This design was run with a modified .lib file in place of the original IHP SG13G2 PDK's. Gate delays, capacitances and power were changed (see the excerpt below), so these are not the results of the original IHP SG13G2. The PDK's .lef, .gds and wire RC files are unchanged.

`src/rtl/pipeline_hazard_ctrl.sv`:
```
// ============================================================================
// pipeline_hazard_ctrl
// ----------------------------------------------------------------------------
// Central stall / flush / forward controller for the 5-stage RISC-V pipeline.
// Drives the enable (inverse of Stall*) and clear (Flush*) pins of the IF, ID,
// EX, MEM and WB segment registers.  Resolves load-use, branch/jump and
// data-cache-miss hazards and produces the EX-stage forwarding selects.
// A small miss-wait FSM freezes the pipeline across multi-cycle memory
// accesses, guarded by a watchdog counter that raises a sticky miss_err.
//
// Parameters:
//   MISS_TIMEOUT  cycles in MISS_WAIT before miss_err sets (1..65535)
//   TO_W          width of the saturating watchdog counter
//
// Ports:
//   clk, rst_n              pipeline clock, asynchronous active-low reset
//   BranchE, JalrE          taken branch / JALR resolved in EX
//   JalD                    JAL decoded in ID
//   Rs1D, Rs2D              ID-stage source registers
//   Rs1E, Rs2E, RegReadE    EX-stage source registers and their use flags
//   RdE, RdM, RdW           destination register of EX / MEM / WB
//   MemToRegE               EX instruction is a load
//   RegWriteM, RegWriteW    nonzero when MEM / WB instruction writes a reg
//   DCacheMiss, MemReady    MEM-stage miss (level), memory data return (pulse)
//   Stall*, Flush*          per-stage stall and flush controls
//   Forward1E, Forward2E    00 = regfile, 01 = WB, 10 = MEM
//   miss_err                sticky watchdog error
//
// Optional build macro HAZ_PERF_CNT_EN adds the 32-bit performance counters
// stall_cycles and flush_events.
// ============================================================================
module pipeline_hazard_ctrl #(
    parameter int MISS_TIMEOUT = 255,
    parameter int TO_W         = 16
) (
    input  logic       clk,
    input  logic       rst_n,
    input  logic       BranchE,
    input  logic       JalrE,
    input  logic       JalD,
    input  logic [4:0] Rs1D,
    input  logic [4:0] Rs2D,
    input  logic [4:0] Rs1E,
    input  logic [4:0] Rs2E,
    input  logic [1:0] RegReadE,
    input  logic [4:0] RdE,
    input  logic [4:0] RdM,
    input  logic [4:0] RdW,
    input  logic       MemToRegE,
    input  logic [2:0] RegWriteM,
    input  logic [2:0] RegWriteW,
    input  logic       DCacheMiss,
    input  logic       MemReady,
    output logic       StallF,
    output logic       StallD,
    output logic       StallE,
    output logic       StallM,
    output logic       StallW,
    output logic       FlushF,
    output logic       FlushD,
    output logic       FlushE,
    output logic       FlushM,
    output logic       FlushW,
    output logic [1:0] Forward1E,
    output logic [1:0] Forward2E,
    output logic       miss_err
`ifdef HAZ_PERF_CNT_EN
    ,
    output logic [31:0] stall_cycles,
    output logic [31:0] flush_events
`endif
);

    typedef enum logic {
        IDLE      = 1'b0,
        MISS_WAIT = 1'b1
    } miss_state_t;

    localparam logic [TO_W-1:0] TIMEOUT_V = TO_W'(MISS_TIMEOUT);

    miss_state_t     state;
    miss_state_t     next_state;
    logic [TO_W-1:0] wd_cnt;
    logic [TO_W-1:0] wd_cnt_next;
    logic            freeze;
    logic            load_use;

    // Forwarding select for one EX operand.  The MEM-stage producer is the
    // youngest, so it wins over WB; x0 is never a forwarding source.
    function automatic logic [1:0] fwd_sel(
        input logic       used,
        input logic [4:0] rs,
        input logic [2:0] wr_m,
        input logic [4:0] rd_m,
        input logic [2:0] wr_w,
        input logic [4:0] rd_w
    );
        logic [1:0] sel;
        sel = 2'b00;
        if (used && rs != 5'd0) begin
            if (wr_m != 3'd0 && rd_m == rs) begin
                sel = 2'b10;
            end else if (wr_w != 3'd0 && rd_w == rs) begin
                sel = 2'b01;
            end
        end
        return sel;
    endfunction

    // The watchdog saturates instead of wrapping so a long-lost memory
    // response can never make the counter roll back under the timeout.
    assign wd_cnt_next = (wd_cnt == {TO_W{1'b1}}) ? wd_cnt : wd_cnt + 1'b1;

    // Miss-wait state register plus watchdog.  The counter restarts on every
    // entry to MISS_WAIT; miss_err is set on the edge that brings the counter
    // to MISS_TIMEOUT so it is visible in the same cycle as that count, and
    // only reset clears it.  The freeze is not released by the error.
    always_ff @(posedge clk or negedge rst_n) begin
        if (!rst_n) begin
            state    <= IDLE;
            wd_cnt   <= '0;
            miss_err <= 1'b0;
        end else begin
            state <= next_state;
            if (state == IDLE && next_state == MISS_WAIT) begin
                wd_cnt <= '0;
            end else if (state == MISS_WAIT) begin
                wd_cnt <= wd_cnt_next;
                if (wd_cnt_next == TIMEOUT_V) begin
                    miss_err <= 1'b1;
                end
            end
        end
    end

    // Next-state logic and all hazard outputs.  The freeze releases
    // combinationally in the MemReady cycle so the MEM register captures the
    // returned data on the following edge.  While frozen, control-flow and
    // load-use requests are ignored; they simply re-evaluate once the miss
    // has been serviced.  During reset every segment is held flushed.
    always_comb begin
        next_state = state;
        StallF     = 1'b0;
        StallD     = 1'b0;
        StallE     = 1'b0;
        StallM     = 1'b0;
        StallW     = 1'b0;
        FlushF     = 1'b0;
        FlushD     = 1'b0;
        FlushE     = 1'b0;
        FlushM     = 1'b0;
        FlushW     = 1'b0;
        Forward1E  = 2'b00;
        Forward2E  = 2'b00;

        case (state)
            IDLE:      if (DCacheMiss) next_state = MISS_WAIT;
            MISS_WAIT: if (MemReady)   next_state = IDLE;
            default:   next_state = IDLE;
        endcase

        freeze   = (state == IDLE && DCacheMiss) || (state == MISS_WAIT && !MemReady);
        load_use = MemToRegE && RdE != 5'd0 && (RdE == Rs1D || RdE == Rs2D);

        if (!rst_n) begin
            FlushF = 1'b1;
            FlushD = 1'b1;
            FlushE = 1'b1;
            FlushM = 1'b1;
            FlushW = 1'b1;
        end else begin
            if (freeze) begin
                StallF = 1'b1;
                StallD = 1'b1;
                StallE = 1'b1;
                StallM = 1'b1;
                FlushW = 1'b1;
            end else if (BranchE || JalrE) begin
                FlushD = 1'b1;
                FlushE = 1'b1;
            end else if (load_use) begin
                // A JAL in ID this cycle is held by the stall, not flushed.
                StallF = 1'b1;
                StallD = 1'b1;
                FlushE = 1'b1;
            end else if (JalD) begin
                FlushD = 1'b1;
            end
            Forward1E = fwd_sel(RegReadE[1], Rs1E, RegWriteM, RdM, RegWriteW, RdW);
            Forward2E = fwd_sel(RegReadE[0], Rs2E, RegWriteM, RdM, RegWriteW, RdW);
        end
    end

`ifdef HAZ_PERF_CNT_EN
    // Performance counters: cycles with any stage stalled, and cycles with a
    // control-flow or load-use flush of ID/EX outside a memory freeze.
    always_ff @(posedge clk or negedge rst_n) begin
        if (!rst_n) begin
            stall_cycles <= 32'd0;
            flush_events <= 32'd0;
        end else begin
            if (StallF || StallD || StallE || StallM || StallW) begin
                stall_cycles <= stall_cycles + 32'd1;
            end
            if ((FlushD || FlushE) && !freeze) begin
                flush_events <= flush_events + 32'd1;
            end
        end
    end
`endif

endmodule
```
`config.mk`:
```
export PLATFORM = ihp-sg13g2
export DESIGN_NAME = pipeline_hazard_ctrl
export DESIGN_NICKNAME = d
export VERILOG_FILES = /design/src/rtl/pipeline_hazard_ctrl.sv
export SDC_FILE = /design/constraint.sdc
export NUM_CORES = 1
export LEC_CHECK = 0
export ABC_AREA = 1
export BUFFER_PORTS_ARGS = -buffer_cell sg13g2_buf_2
export CORE_MARGIN = 20
export CORE_UTILIZATION = 50
export DETAILED_ROUTE_END_ITERATION = 10
export HOLD_SLACK_MARGIN = 0.12
export LIB_FILES = /design/modified/sg13g2_stdcell_typ_1p20V_25C.lib
export PLACE_DENSITY = 0.8
export SLEW_MARGIN = 20
export SYNTH_ARGS = -nofsm -noshare
export SYNTH_HDL_FRONTEND = slang
export SYNTH_SLANG_ARGS = --single-unit
```
`constraint.sdc`:
```
create_clock -name clk -period 2.8 [get_ports clk]
set_clock_uncertainty 0.05 [all_clocks]
set_input_delay 0.56 -clock clk [delete_from_list [all_inputs] [get_ports clk]]
set_output_delay 0.56 -clock clk [all_outputs]
set_load 0.01 [all_outputs]
```
`ihp-sg13g2_excerpts/config.mk`:
```
# Some lines of ihp-sg13g2/config.mk
# The design's config.mk overrides what is set with ?=.
export DONT_USE_CELLS += \
sg13g2_lgcp_1 \
sg13g2_sighold \
sg13g2_slgcp_1 \
sg13g2_dfrbp_2
export CORE_MARGIN ?= 17.5
export PLACE_DENSITY ?= 0.65
export MIN_ROUTING_LAYER    ?= Metal2
export MAX_ROUTING_LAYER    ?= Metal5
```
`ihp-sg13g2_excerpts/tech.lef`:
```
# Some lines of ihp-sg13g2/lef/sg13g2_tech.lef
LAYER Metal2
  TYPE ROUTING ;
  DIRECTION VERTICAL ;
  PITCH 0.48 ;
  WIDTH 0.20 ;
END Metal2
LAYER Metal3
  TYPE ROUTING ;
  DIRECTION HORIZONTAL ;
  PITCH 0.42 ;
  WIDTH 0.20 ;
END Metal3
LAYER Metal4
  TYPE ROUTING ;
  DIRECTION VERTICAL ;
  PITCH 0.48 ;
  WIDTH 0.20 ;
END Metal4
LAYER Metal5
  TYPE ROUTING ;
  DIRECTION HORIZONTAL ;
  PITCH 0.42 ;
  WIDTH 0.20 ;
END Metal5
# Some lines of ihp-sg13g2/lef/sg13g2_stdcell.lef
SITE CoreSite
  CLASS CORE ;
  SIZE 0.48 BY 3.78 ;
END CoreSite
```
`ihp-sg13g2_excerpts/setRC.tcl`:
```
# Some lines of ihp-sg13g2/setRC.tcl
# kohm/um and pF/um, for estimates until the routed wires are extracted.
set_layer_rc -layer Metal2 -resistance 2.53519E-03 -capacitance 1.69121E-04
set_layer_rc -layer Metal3 -resistance 1.54329E-03 -capacitance 1.82832E-04
set_layer_rc -layer Metal4 -resistance 6.31424E-04 -capacitance 1.66454E-04
set_layer_rc -layer Metal5 -resistance 6.84051E-04 -capacitance 8.57431E-05
set_wire_rc -signal -resistance 2.07259E-03 -capacitance 1.73072E-04
set_wire_rc -clock -resistance 2.48603E-03 -capacitance 1.44812E-04
```
`ihp-sg13g2_excerpts/modified/cells.lib`:
```
/* Modified .lib (not the original IHP SG13G2 values) */
/* An excerpt, not the whole library; the values are the modified ones that the flow read. It holds,
   for a selection of cell families, the type with the most total area after synthesis. It also
   covers part of the worst setup path after layout. Delay tables are given for some arcs of that
   path, cut to the rows and columns near its slews and loads. The other tables are samples, cut to
   their first index points. Everything else is left out. */
/* /design/modified/sg13g2_stdcell_typ_1p20V_25C.lib (modified) */
library (sg13g2_stdcell_typ_1p20V_25C) {
  delay_model : table_lookup;
  capacitive_load_unit (1,pf);
  leakage_power_unit : "1pW";
  time_unit : "1ns";
  voltage_unit : "1V";
  nom_voltage : 1.2;
  power_lut_template (POWER_7x7ds1) {
    variable_1 : input_transition_time;
    variable_2 : total_output_net_capacitance;
  }
  lu_table_template (TIMING_DELAY_7x7ds1) {
    variable_1 : input_net_transition;
    variable_2 : total_output_net_capacitance;
  }
  power_lut_template (passive_POWER_7x1ds1) {
    variable_1 : input_transition_time;
  }
  cell (sg13g2_a21oi_1) {
    area : 9.072;
    cell_leakage_power : 64.1071;
    pin (Y) {
      direction : "output";
      function : "!((A1*A2)+B1)";
      timing () {
        related_pin : "A1";
        timing_sense : negative_unate;
        timing_type : combinational;
        cell_rise (TIMING_DELAY_7x7ds1) {
          index_1 ("0.0186, 0.0966");
          index_2 ("0.001, 0.0234, 0.039");
          values ( \
            "0.0534776, 0.203721, 0.306359", \
            "0.0828185, 0.240725, 0.343846" \
          );
        }
      }
    }
    pin (A1) {
      direction : "input";
      capacitance : 0.00412907;
    }
    pin (A2) {
      direction : "input";
      capacitance : 0.0041778;
    }
    pin (B1) {
      direction : "input";
      capacitance : 0.00394326;
    }
  }
  cell (sg13g2_and2_1) {
    area : 9.072;
    cell_leakage_power : 104.584;
    pin (X) {
      direction : "output";
      function : "(A*B)";
      timing () {
        related_pin : "A";
        timing_sense : positive_unate;
        timing_type : combinational;
        cell_rise (TIMING_DELAY_7x7ds1) {
          index_1 ("0.0186, 0.0966, 0.174");
          index_2 ("0.001, 0.0234");
          values ( \
            "0.0875127, 0.178308", \
            "0.130003, 0.222083", \
            "0.157887, 0.251057" \
          );
        }
      }
    }
    pin (A) {
      direction : "input";
      capacitance : 0.00287309;
    }
    pin (B) {
      direction : "input";
      capacitance : 0.00286582;
    }
  }
  cell (sg13g2_buf_1) {
    area : 7.2576;
    cell_leakage_power : 61.7775;
    pin (X) {
      direction : "output";
      function : "A";
    }
    pin (A) {
      direction : "input";
      capacitance : 0.00233129;
    }
  }
  cell (sg13g2_buf_4) {
    area : 14.5152;
    pin (X) {
      direction : "output";
      function : "A";
      timing () {
        related_pin : "A";
        timing_sense : positive_unate;
        timing_type : combinational;
        cell_rise (TIMING_DELAY_7x7ds1) {
          index_1 ("0.0186, 0.0966");
          index_2 ("0.001, 0.0936");
          values ( \
            "0.0885784, 0.18309", \
            "0.140703, 0.236693" \
          );
        }
      }
    }
    pin (A) {
      direction : "input";
      capacitance : 0.00381321;
    }
  }
  cell (sg13g2_dfrbpq_1) {
    area : 48.9888;
    cell_leakage_power : 214.417;
    pin (Q) {
      direction : "output";
      function : "IQ";
    }
    pin (CLK) {
      direction : "input";
      capacitance : 0.00310204;
      internal_power () {
        rise_power (passive_POWER_7x1ds1) {
          index_1 ("0.0186, 0.0966, 0.174");
          values ( \
            "0.00905838, 0.00874161, 0.00876326" \
          );
        }
      }
    }
    pin (D) {
      direction : "input";
      capacitance : 0.00158997;
    }
    pin (RESET_B) {
      direction : "input";
      capacitance : 0.00569706;
    }
    ff (IQ,IQN) {
      clear : "RESET_B'";
      clocked_on : "CLK";
      next_state : "D";
    }
  }
  cell (sg13g2_dfrbpq_2) {
    area : 50.8032;
    pin (Q) {
      direction : "output";
      function : "IQ";
      timing () {
        related_pin : "CLK";
        timing_sense : non_unate;
        timing_type : rising_edge;
        cell_rise (TIMING_DELAY_7x7ds1) {
          index_1 ("0.0186, 0.0966");
          index_2 ("0.001, 0.0468");
          values ( \
            "0.27634, 0.394754", \
            "0.338296, 0.456695" \
          );
        }
      }
    }
    pin (CLK) {
      direction : "input";
      capacitance : 0.00311255;
    }
    pin (D) {
      direction : "input";
      capacitance : 0.00159407;
    }
    pin (RESET_B) {
      direction : "input";
      capacitance : 0.00574641;
    }
    ff (IQ,IQN) {
      clear : "RESET_B'";
      clocked_on : "CLK";
      next_state : "D";
    }
  }
  cell (sg13g2_inv_1) {
    area : 5.4432;
    cell_leakage_power : 45.3623;
    pin (Y) {
      direction : "output";
      function : "!(A)";
    }
    pin (A) {
      direction : "input";
      capacitance : 0.0030395;
    }
  }
  cell (sg13g2_inv_4) {
    area : 10.8864;
    pin (Y) {
      direction : "output";
      function : "!(A)";
      timing () {
        related_pin : "A";
        timing_sense : negative_unate;
        timing_type : combinational;
        cell_rise (TIMING_DELAY_7x7ds1) {
          index_1 ("0.0966, 0.174");
          index_2 ("0.001, 0.0936");
          values ( \
            "0.047531, 0.194041", \
            "0.0580955, 0.24532" \
          );
        }
      }
    }
    pin (A) {
      direction : "input";
      capacitance : 0.0118944;
    }
  }
  cell (sg13g2_nand2_1) {
    area : 7.2576;
    cell_leakage_power : 30.8733;
    pin (Y) {
      direction : "output";
      function : "!(A*B)";
    }
    pin (A) {
      direction : "input";
      capacitance : 0.0032611;
    }
    pin (B) {
      direction : "input";
      capacitance : 0.00336528;
    }
  }
  cell (sg13g2_nand2_2) {
    area : 10.8864;
    pin (Y) {
      direction : "output";
      function : "!(A*B)";
      timing () {
        related_pin : "B";
        timing_sense : negative_unate;
        timing_type : combinational;
        cell_fall (TIMING_DELAY_7x7ds1) {
          index_1 ("0.0186, 0.0966, 0.174, 0.3294, 0.6408");
          index_2 ("0.001, 0.0468");
          values ( \
            "0.0560115, 0.222419", \
            "0.0957837, 0.284156", \
            "0.118113, 0.336844", \
            "0.146021, 0.423347", \
            "0.182279, 0.558582" \
          );
        }
      }
    }
    pin (A) {
      direction : "input";
      capacitance : 0.00631853;
    }
    pin (B) {
      direction : "input";
      capacitance : 0.00645584;
    }
  }
  cell (sg13g2_nor2_1) {
    area : 7.2576;
    cell_leakage_power : 33.9986;
    pin (Y) {
      direction : "output";
      function : "!(A+B)";
    }
    pin (A) {
      direction : "input";
      capacitance : 0.00273661;
    }
    pin (B) {
      direction : "input";
      capacitance : 0.00262715;
    }
  }
  cell (sg13g2_nor2b_1) {
    area : 9.072;
    pin (Y) {
      direction : "output";
      function : "!(A+!B_N)";
      timing () {
        related_pin : "A";
        timing_sense : negative_unate;
        timing_type : combinational;
        cell_fall (TIMING_DELAY_7x7ds1) {
          index_1 ("0.0186, 0.0966, 0.174");
          index_2 ("0.001, 0.0234");
          values ( \
            "0.0332346, 0.112043", \
            "0.0654804, 0.182078", \
            "0.0828116, 0.234308" \
          );
        }
      }
    }
    pin (A) {
      direction : "input";
      capacitance : 0.00263113;
    }
    pin (B_N) {
      direction : "input";
      capacitance : 0.00203934;
    }
  }
  cell (sg13g2_o21ai_1) {
    area : 9.072;
    cell_leakage_power : 69.652;
    pin (Y) {
      direction : "output";
      function : "!((A1+A2)*B1)";
      timing () {
        related_pin : "A2";
        timing_sense : negative_unate;
        timing_type : combinational;
        cell_rise (TIMING_DELAY_7x7ds1) {
          index_1 ("0.0186, 0.0966");
          index_2 ("0.001, 0.0234");
          values ( \
            "0.0596535, 0.220691", \
            "0.0896553, 0.257032" \
          );
        }
      }
      internal_power () {
        related_pin : "B1";
        rise_power (POWER_7x7ds1) {
          index_1 ("0.0186, 0.0966, 0.174");
          index_2 ("0.001, 0.0234, 0.039");
          values ( \
            "0.001519, 0.00197964, 0.0019728", \
            "0.00138144, 0.00176794, 0.00180289", \
            "0.00151444, 0.00163819, 0.00176049" \
          );
        }
      }
    }
    pin (A1) {
      direction : "input";
      capacitance : 0.0030344;
    }
    pin (A2) {
      direction : "input";
      capacitance : 0.00300654;
    }
    pin (B1) {
      direction : "input";
      capacitance : 0.00288867;
    }
  }
  cell (sg13g2_or4_1) {
    area : 14.5152;
    cell_leakage_power : 62.0545;
    pin (X) {
      direction : "output";
      function : "(A+B+C+D)";
      timing () {
        related_pin : "D";
        timing_sense : positive_unate;
        timing_type : combinational;
        cell_fall (TIMING_DELAY_7x7ds1) {
          index_1 ("0.0186, 0.0966, 0.174");
          index_2 ("0.001, 0.0234, 0.039");
          values ( \
            "0.142124, 0.229713, 0.272028", \
            "0.168242, 0.256189, 0.29812", \
            "0.192453, 0.280803, 0.323042" \
          );
        }
      }
    }
    pin (A) {
      direction : "input";
      capacitance : 0.00323481;
    }
    pin (B) {
      direction : "input";
      capacitance : 0.00312144;
    }
    pin (C) {
      direction : "input";
      capacitance : 0.00308049;
    }
    pin (D) {
      direction : "input";
      capacitance : 0.00297786;
    }
  }
  cell (sg13g2_tielo) {
    area : 7.2576;
    cell_leakage_power : 20.8253;
    pin (L_LO) {
      direction : "output";
      function : "0";
    }
  }
  cell (sg13g2_xnor2_1) {
    area : 14.5152;
    cell_leakage_power : 155.814;
    pin (Y) {
      direction : "output";
      function : "!(A^B)";
      timing () {
        related_pin : "A";
        timing_sense : non_unate;
        timing_type : combinational;
        cell_rise (TIMING_DELAY_7x7ds1) {
          index_1 ("0.0186, 0.0966, 0.174");
          index_2 ("0.001, 0.0234");
          values ( \
            "0.0892096, 0.305721", \
            "0.134378, 0.358476", \
            "0.162437, 0.404042" \
          );
        }
      }
      internal_power () {
        related_pin : "B";
        rise_power (POWER_7x7ds1) {
          index_1 ("0.0186, 0.0966");
          index_2 ("0.001, 0.0234");
          values ( \
            "0.00445461, 0.0044361", \
            "0.00426578, 0.00435407" \
          );
        }
      }
    }
    pin (A) {
      direction : "input";
      capacitance : 0.00607153;
    }
    pin (B) {
      direction : "input";
      capacitance : 0.00549537;
    }
  }
}
```
The following results are with the modified .lib, not the original.
* Cells and area after synthesis, for the excerpt's cell types
** Instances and area
- dfrbpq_1 :: count 18, area 881.8 um2
- o21ai_1 :: count 40, area 362.9 um2
- xnor2_1 :: count 18, area 261.3 um2
- inv_1 :: count 24, area 130.6 um2
- nor2_1 :: count 17, area 123.4 um2
- nand2_1 :: count 16, area 116.1 um2
- a21oi_1 :: count 8, area 72.6 um2
- or4_1 :: count 5, area 72.6 um2
- and2_1 :: count 5, area 45.4 um2
- buf_1 :: count 6, area 43.5 um2
- nand2_2 :: count 3, area 32.7 um2
- nor2b_1 :: count 2, area 18.1 um2
- inv_4 :: count 1, area 10.9 um2
- tielo :: count 1, area 7.3 um2
- other types (15) :: count 48, area 558.8 um2
- total :: count 212, area 2737.9 um2

* Worst setup path after layout, arc by arc
Extracted parasitics: loads include the wires, and delays are computed at the effective capacitance, not at the whole load.
** Launch
- Kind :: reg2reg
- Launch clock arrival :: 0.2327 ns
** Arc by arc
- dfrbpq_2 :: timing arc CLK to Q, edge in and out rise to rise, input wire delay 0.0000 ns, input transition 0.0487 ns, load capacitance 0.0222 pF, cell delay 0.3549 ns
- nand2_2 :: timing arc B to Y, edge in and out rise to fall, input wire delay 0.0002 ns, input transition 0.0939 ns, load capacitance 0.0093 pF, cell delay 0.1284 ns
- or4_1 :: timing arc D to X, edge in and out fall to fall, input wire delay 0.0001 ns, input transition 0.0855 ns, load capacitance 0.0201 pF, cell delay 0.2393 ns
- or4_1 :: timing arc D to X, edge in and out fall to fall, input wire delay 0.0002 ns, input transition 0.1014 ns, load capacitance 0.0165 pF, cell delay 0.2304 ns
- or4_1 :: timing arc D to X, edge in and out fall to fall, input wire delay 0.0002 ns, input transition 0.0875 ns, load capacitance 0.0109 pF, cell delay 0.2038 ns
- nor2b_2 :: timing arc A to Y, edge in and out fall to rise, input wire delay 0.0001 ns, input transition 0.0666 ns, load capacitance 0.0191 pF, cell delay 0.1533 ns
- nand2_2 :: timing arc A to Y, edge in and out rise to fall, input wire delay 0.0002 ns, input transition 0.1506 ns, load capacitance 0.0094 pF, cell delay 0.1375 ns
- nor3_2 :: timing arc B to Y, edge in and out fall to rise, input wire delay 0.0001 ns, input transition 0.1000 ns, load capacitance 0.0158 pF, cell delay 0.2393 ns
- nand2_2 :: timing arc B to Y, edge in and out rise to fall, input wire delay 0.0002 ns, input transition 0.2038 ns, load capacitance 0.0152 pF, cell delay 0.1948 ns
- inv_4 :: timing arc A to Y, edge in and out fall to rise, input wire delay 0.0002 ns, input transition 0.1252 ns, load capacitance 0.0323 pF, cell delay 0.1059 ns
- buf_4 :: timing arc A to X, edge in and out rise to rise, input wire delay 0.0002 ns, input transition 0.0861 ns, load capacitance 0.0430 pF, cell delay 0.1768 ns
- nor2b_1 :: timing arc A to Y, edge in and out rise to fall, input wire delay 0.0006 ns, input transition 0.0740 ns, load capacitance 0.0052 pF, cell delay 0.0762 ns
- o21ai_1 :: timing arc A2 to Y, edge in and out fall to rise, input wire delay 0.0001 ns, input transition 0.0503 ns, load capacitance 0.0031 pF, cell delay 0.0873 ns
** At the end point
- Arrival time :: 2.5627 ns
- Required time :: 2.7728 ns
- Slack :: 0.2101 ns

The following results are with the modified .lib, not the original.
==> results by group <==
Run status
  – Outcome: finished, final reports clean

Timing
  – Final setup violation count: 0
  – Worst-Margin Slew: 427 ps
  – Setup TNS: 0 ps
  – Final hold vios: 0
  – Fin Hold WS: 446 ps
  – Period minus WS final: 2590 ps
  – Max Clk Rate: 386 MHz
  – Slew margin rel.: 83.0%
  – RSZ-0062 raised after global routing: false
  – Fin. max-slew vios: 0
  – Setup WS post-layout: 210 ps
  – Final Cycle Share: 92.5%
  – Pins over their fanout limit: 0

Critical path
  – Capturing point of the worst reg2reg path: wd_cnt[5]$_DFFE_PN0P_
  – Worst path max stage delay: 350 ps
  – Register-to-Register Setup Slack: 210 ps
  – Worst Path Required: 2770 ps
  – R2r worst-path depth: 12
  – Crit path max-delay family: simple AND/OR/NAND/NOR gates
  – WP buf/inv: 2
  – Crit. End Element: register
  – Worst setup SP type: register
  – Setup Crit Path Kind: reg2reg
  – Crit path DAT: 2560 ps
  – Crit path from: wd_cnt[1]$_DFFE_PN0P_
  – Setup crit end: wd_cnt[5]$_DFFE_PN0P_
  – Worst-path cell chain: nand2_2 -> or4_1 -> or4_1 -> or4_1 -> nor2b_2 -> nand2_2 -> nor3_2 -> nand2_2 -> inv_4 -> buf_4 -> nor2b_1 -> o21ai_1
  – Reg2reg start: wd_cnt[1]$_DFFE_PN0P_
  – CP max-delay cell: dfrbpq_2
  – CP Depth: 12
  – Max Fanout on Critical Path: 8

Detailed routing
  – Via density per instance: 5.61
  – Pre-antenna DRT Iters: 4
  – DRC errors left: 0
  – Initial DRC Count: 92
  – Vias after detailed routing: 1609
  – Post-route ant nets: 0
  – WL/cell: approximately 23 µm
  – Post-Route WL: ~6600 µm

Clocking
  – Root buffer cell: buf_4
  – Clk pin slew, worst setup/hold paths: 50 ps
  – H-tree lvl count: 2
  – Clock Latency Late Sink: 240 ps
  – CTS Sinks: 18
  – CTS buffer count: 5
  – CTS tree: done
  – Longest Clk Path Bufs: 2

Floorplan
  – # Taps: 0
  – Initial Util: approximately 55%
  – Row count: 18
  – Die area: 0.0130 mm²
  – Die Height: 114 µm
  – Chip width: ~110 µm
  – Ports: 66
  – Core area: 0.00500 mm²

Synth
  – Post-Synthesis Cells: around 210
  – Sequential area share after synthesis: about a third
  – Mapped Nets: 263
  – Synth warn: 1
  – Mapped cell area: 0.00274 mm²
  – Synth cell types: 29
  – Mean Syn Cell Area: 12.9 µm²
  – Flops & latches, synth: 18

Pwr
  – Total Power: 0.000561 W
  – P_leak: 50.2 nW
  – VDD IR max: 3.81 mV
  – Power Density: 164 mW/mm²

Layout
  – Ant diodes: 0
  – Final #Nets: approximately 340
  – Layout area overhead: 25.2%
  – Commonest cells after routing, fill and taps aside: 64 x buf_2, 40 x o21ai_1, 26 x inv_1
  – Share of cells above drive strength 1: between 20 and 30%
  – Most common cell after layout, fill and taps aside: buf_2

Placed design
  – Global placer's final weighted congestion: 0.619
  – Post-detail-place hpwl: 5640 µm
  – I/O Buffers: between 60 and 70
  – Setup WS pre-CTS: around 170 ps

Global route
  – Initial antenna violation count: 0
  – Largest net degree at the start of global routing: 9
  – GRT Overall Usage: 7.30%
  – GRT Residual Overflow: 0
  – Vias in the first global route: 1652
  – First-pass GRT wire length: just over 10000 µm

Min path
  – Hold Path Class: reg2reg

Job
  – Max Cap Viol: 0
## final cells by class
cell class / instances / area (µm²)
Multi-Input combinational cell: 159 / 1620
Fill cell: 263 / 1570
Sequential cell: 18 / 889
Timing Repair Buffer: 76 / 675
Inverter: 26 / 149
Clock buffer: 5 / 72.6
Clock inverter: 2 / 10.9
Tie cell: 1 / 7.26
## repair_timing
action / 4_1_cts / 5_1_grt
setup endpoints to repair: 0 / 8
setup buffers: 0 / 5
endpoints found under the hold margin: 0 / 0
hold buffers: 0 / 0
gates resized for setup: 0 / 5
## worst min-delay path, cell delays in order, from the launching register on
cell,delay (ps)
dfrbpq_1,310
nand2_1,80
o21ai_1,60
## logic make-up (layout without fill, tap and decap cells)
logic type	count (synthesis)	after routing	synth area share, %
compound gates	49	49	16.3
xor+xnor	31	31	16.4
buf+inv	34	109	8.22
flops	18	18	32.2
simple gates	79	79	26.6
other cells	1	1	0.265
## cells in the mapped netlist
cell	instances	share of area (%)
nor4_1	8	3.2
nand2_2	3	1.2
o21ai_1	40	13
tielo	1	0.27
nor2b_1	2	0.66
nor3_2	1	0.60
buf_1	6	1.6
nor3_1	8	2.7
nand3_1	4	1.3
nand4_1	1	0.40
or4_1	5	2.7
or3_1	2	0.93
inv_4	1	0.40
buf_8	1	0.86
nor2_1	17	4.5
a21oi_1	8	2.7
buf_2	1	0.33
nand2b_1	4	1.3
inv_2	1	0.27
dfrbpq_1	18	32
nor2b_2	1	0.46
or2_1	1	0.33
nand3b_1	1	0.46
xor2_1	13	6.9
and2_1	5	1.7
inv_1	24	4.8
a22oi_1	1	0.40
xnor2_1	18	9.5
nand2_1	16	4.2
## stage by stage
step	cell area (µm²)	util, %	instances
detailed placement	3290	65.9	275
CTS	3380	67.6	282
floorplan	2740	-	212
global placement	3290	65.9	275
global route	3430	68.6	287
finish	3430	68.6	287
## routing by layer
| metal | share of wire (%) | wire, µm | vias to the layer above | track usage [%] |
|---|---|---|---|---|
| Metal4 | 2.4 | 162 | 0 | 0 |
| Metal5 | 0 | 0 | - | 0 |
| Metal2 | 47 | 3150 | 702 | 16.7 |
| Metal3 | 50 | 3320 | 36 | 12.9 |
| Metal1 | - | - | 871 | - |
## how the worst min path moves through the flow
stage / start / cells past startpoint / to / slack (ps)
2_1_floorplan: wd_cnt[14]$_DFFE_PN0P_ / 2 / wd_cnt[14]$_DFFE_PN0P_ / 390
3_3_place_gp: miss_err$_DFFE_PN0P_ / 2 / miss_err$_DFFE_PN0P_ / 390
3_5_place_dp: miss_err$_DFFE_PN0P_ / 2 / miss_err$_DFFE_PN0P_ / 420
4_1_cts: wd_cnt[14]$_DFFE_PN0P_ / 2 / wd_cnt[14]$_DFFE_PN0P_ / 450
5_1_grt: MemReady / 2 / state$_DFF_PN0_ / 480
6_report: wd_cnt[14]$_DFFE_PN0P_ / 2 / wd_cnt[14]$_DFFE_PN0P_ / 450
## where the power goes
part / switching, W / internal, W
sequential: 0.0000161 / 0.000315
combinational: 0.0000810 / 0.0000457
clock: 0.0000604 / 0.0000420
total: 0.000158 / 0.000403
## sequential cells by signal (all words and copies together) (netlist names)
name,cells
miss_err,1
state,1
wd_cnt,16
Note: power is estimated with default switching activity, not from simulation.
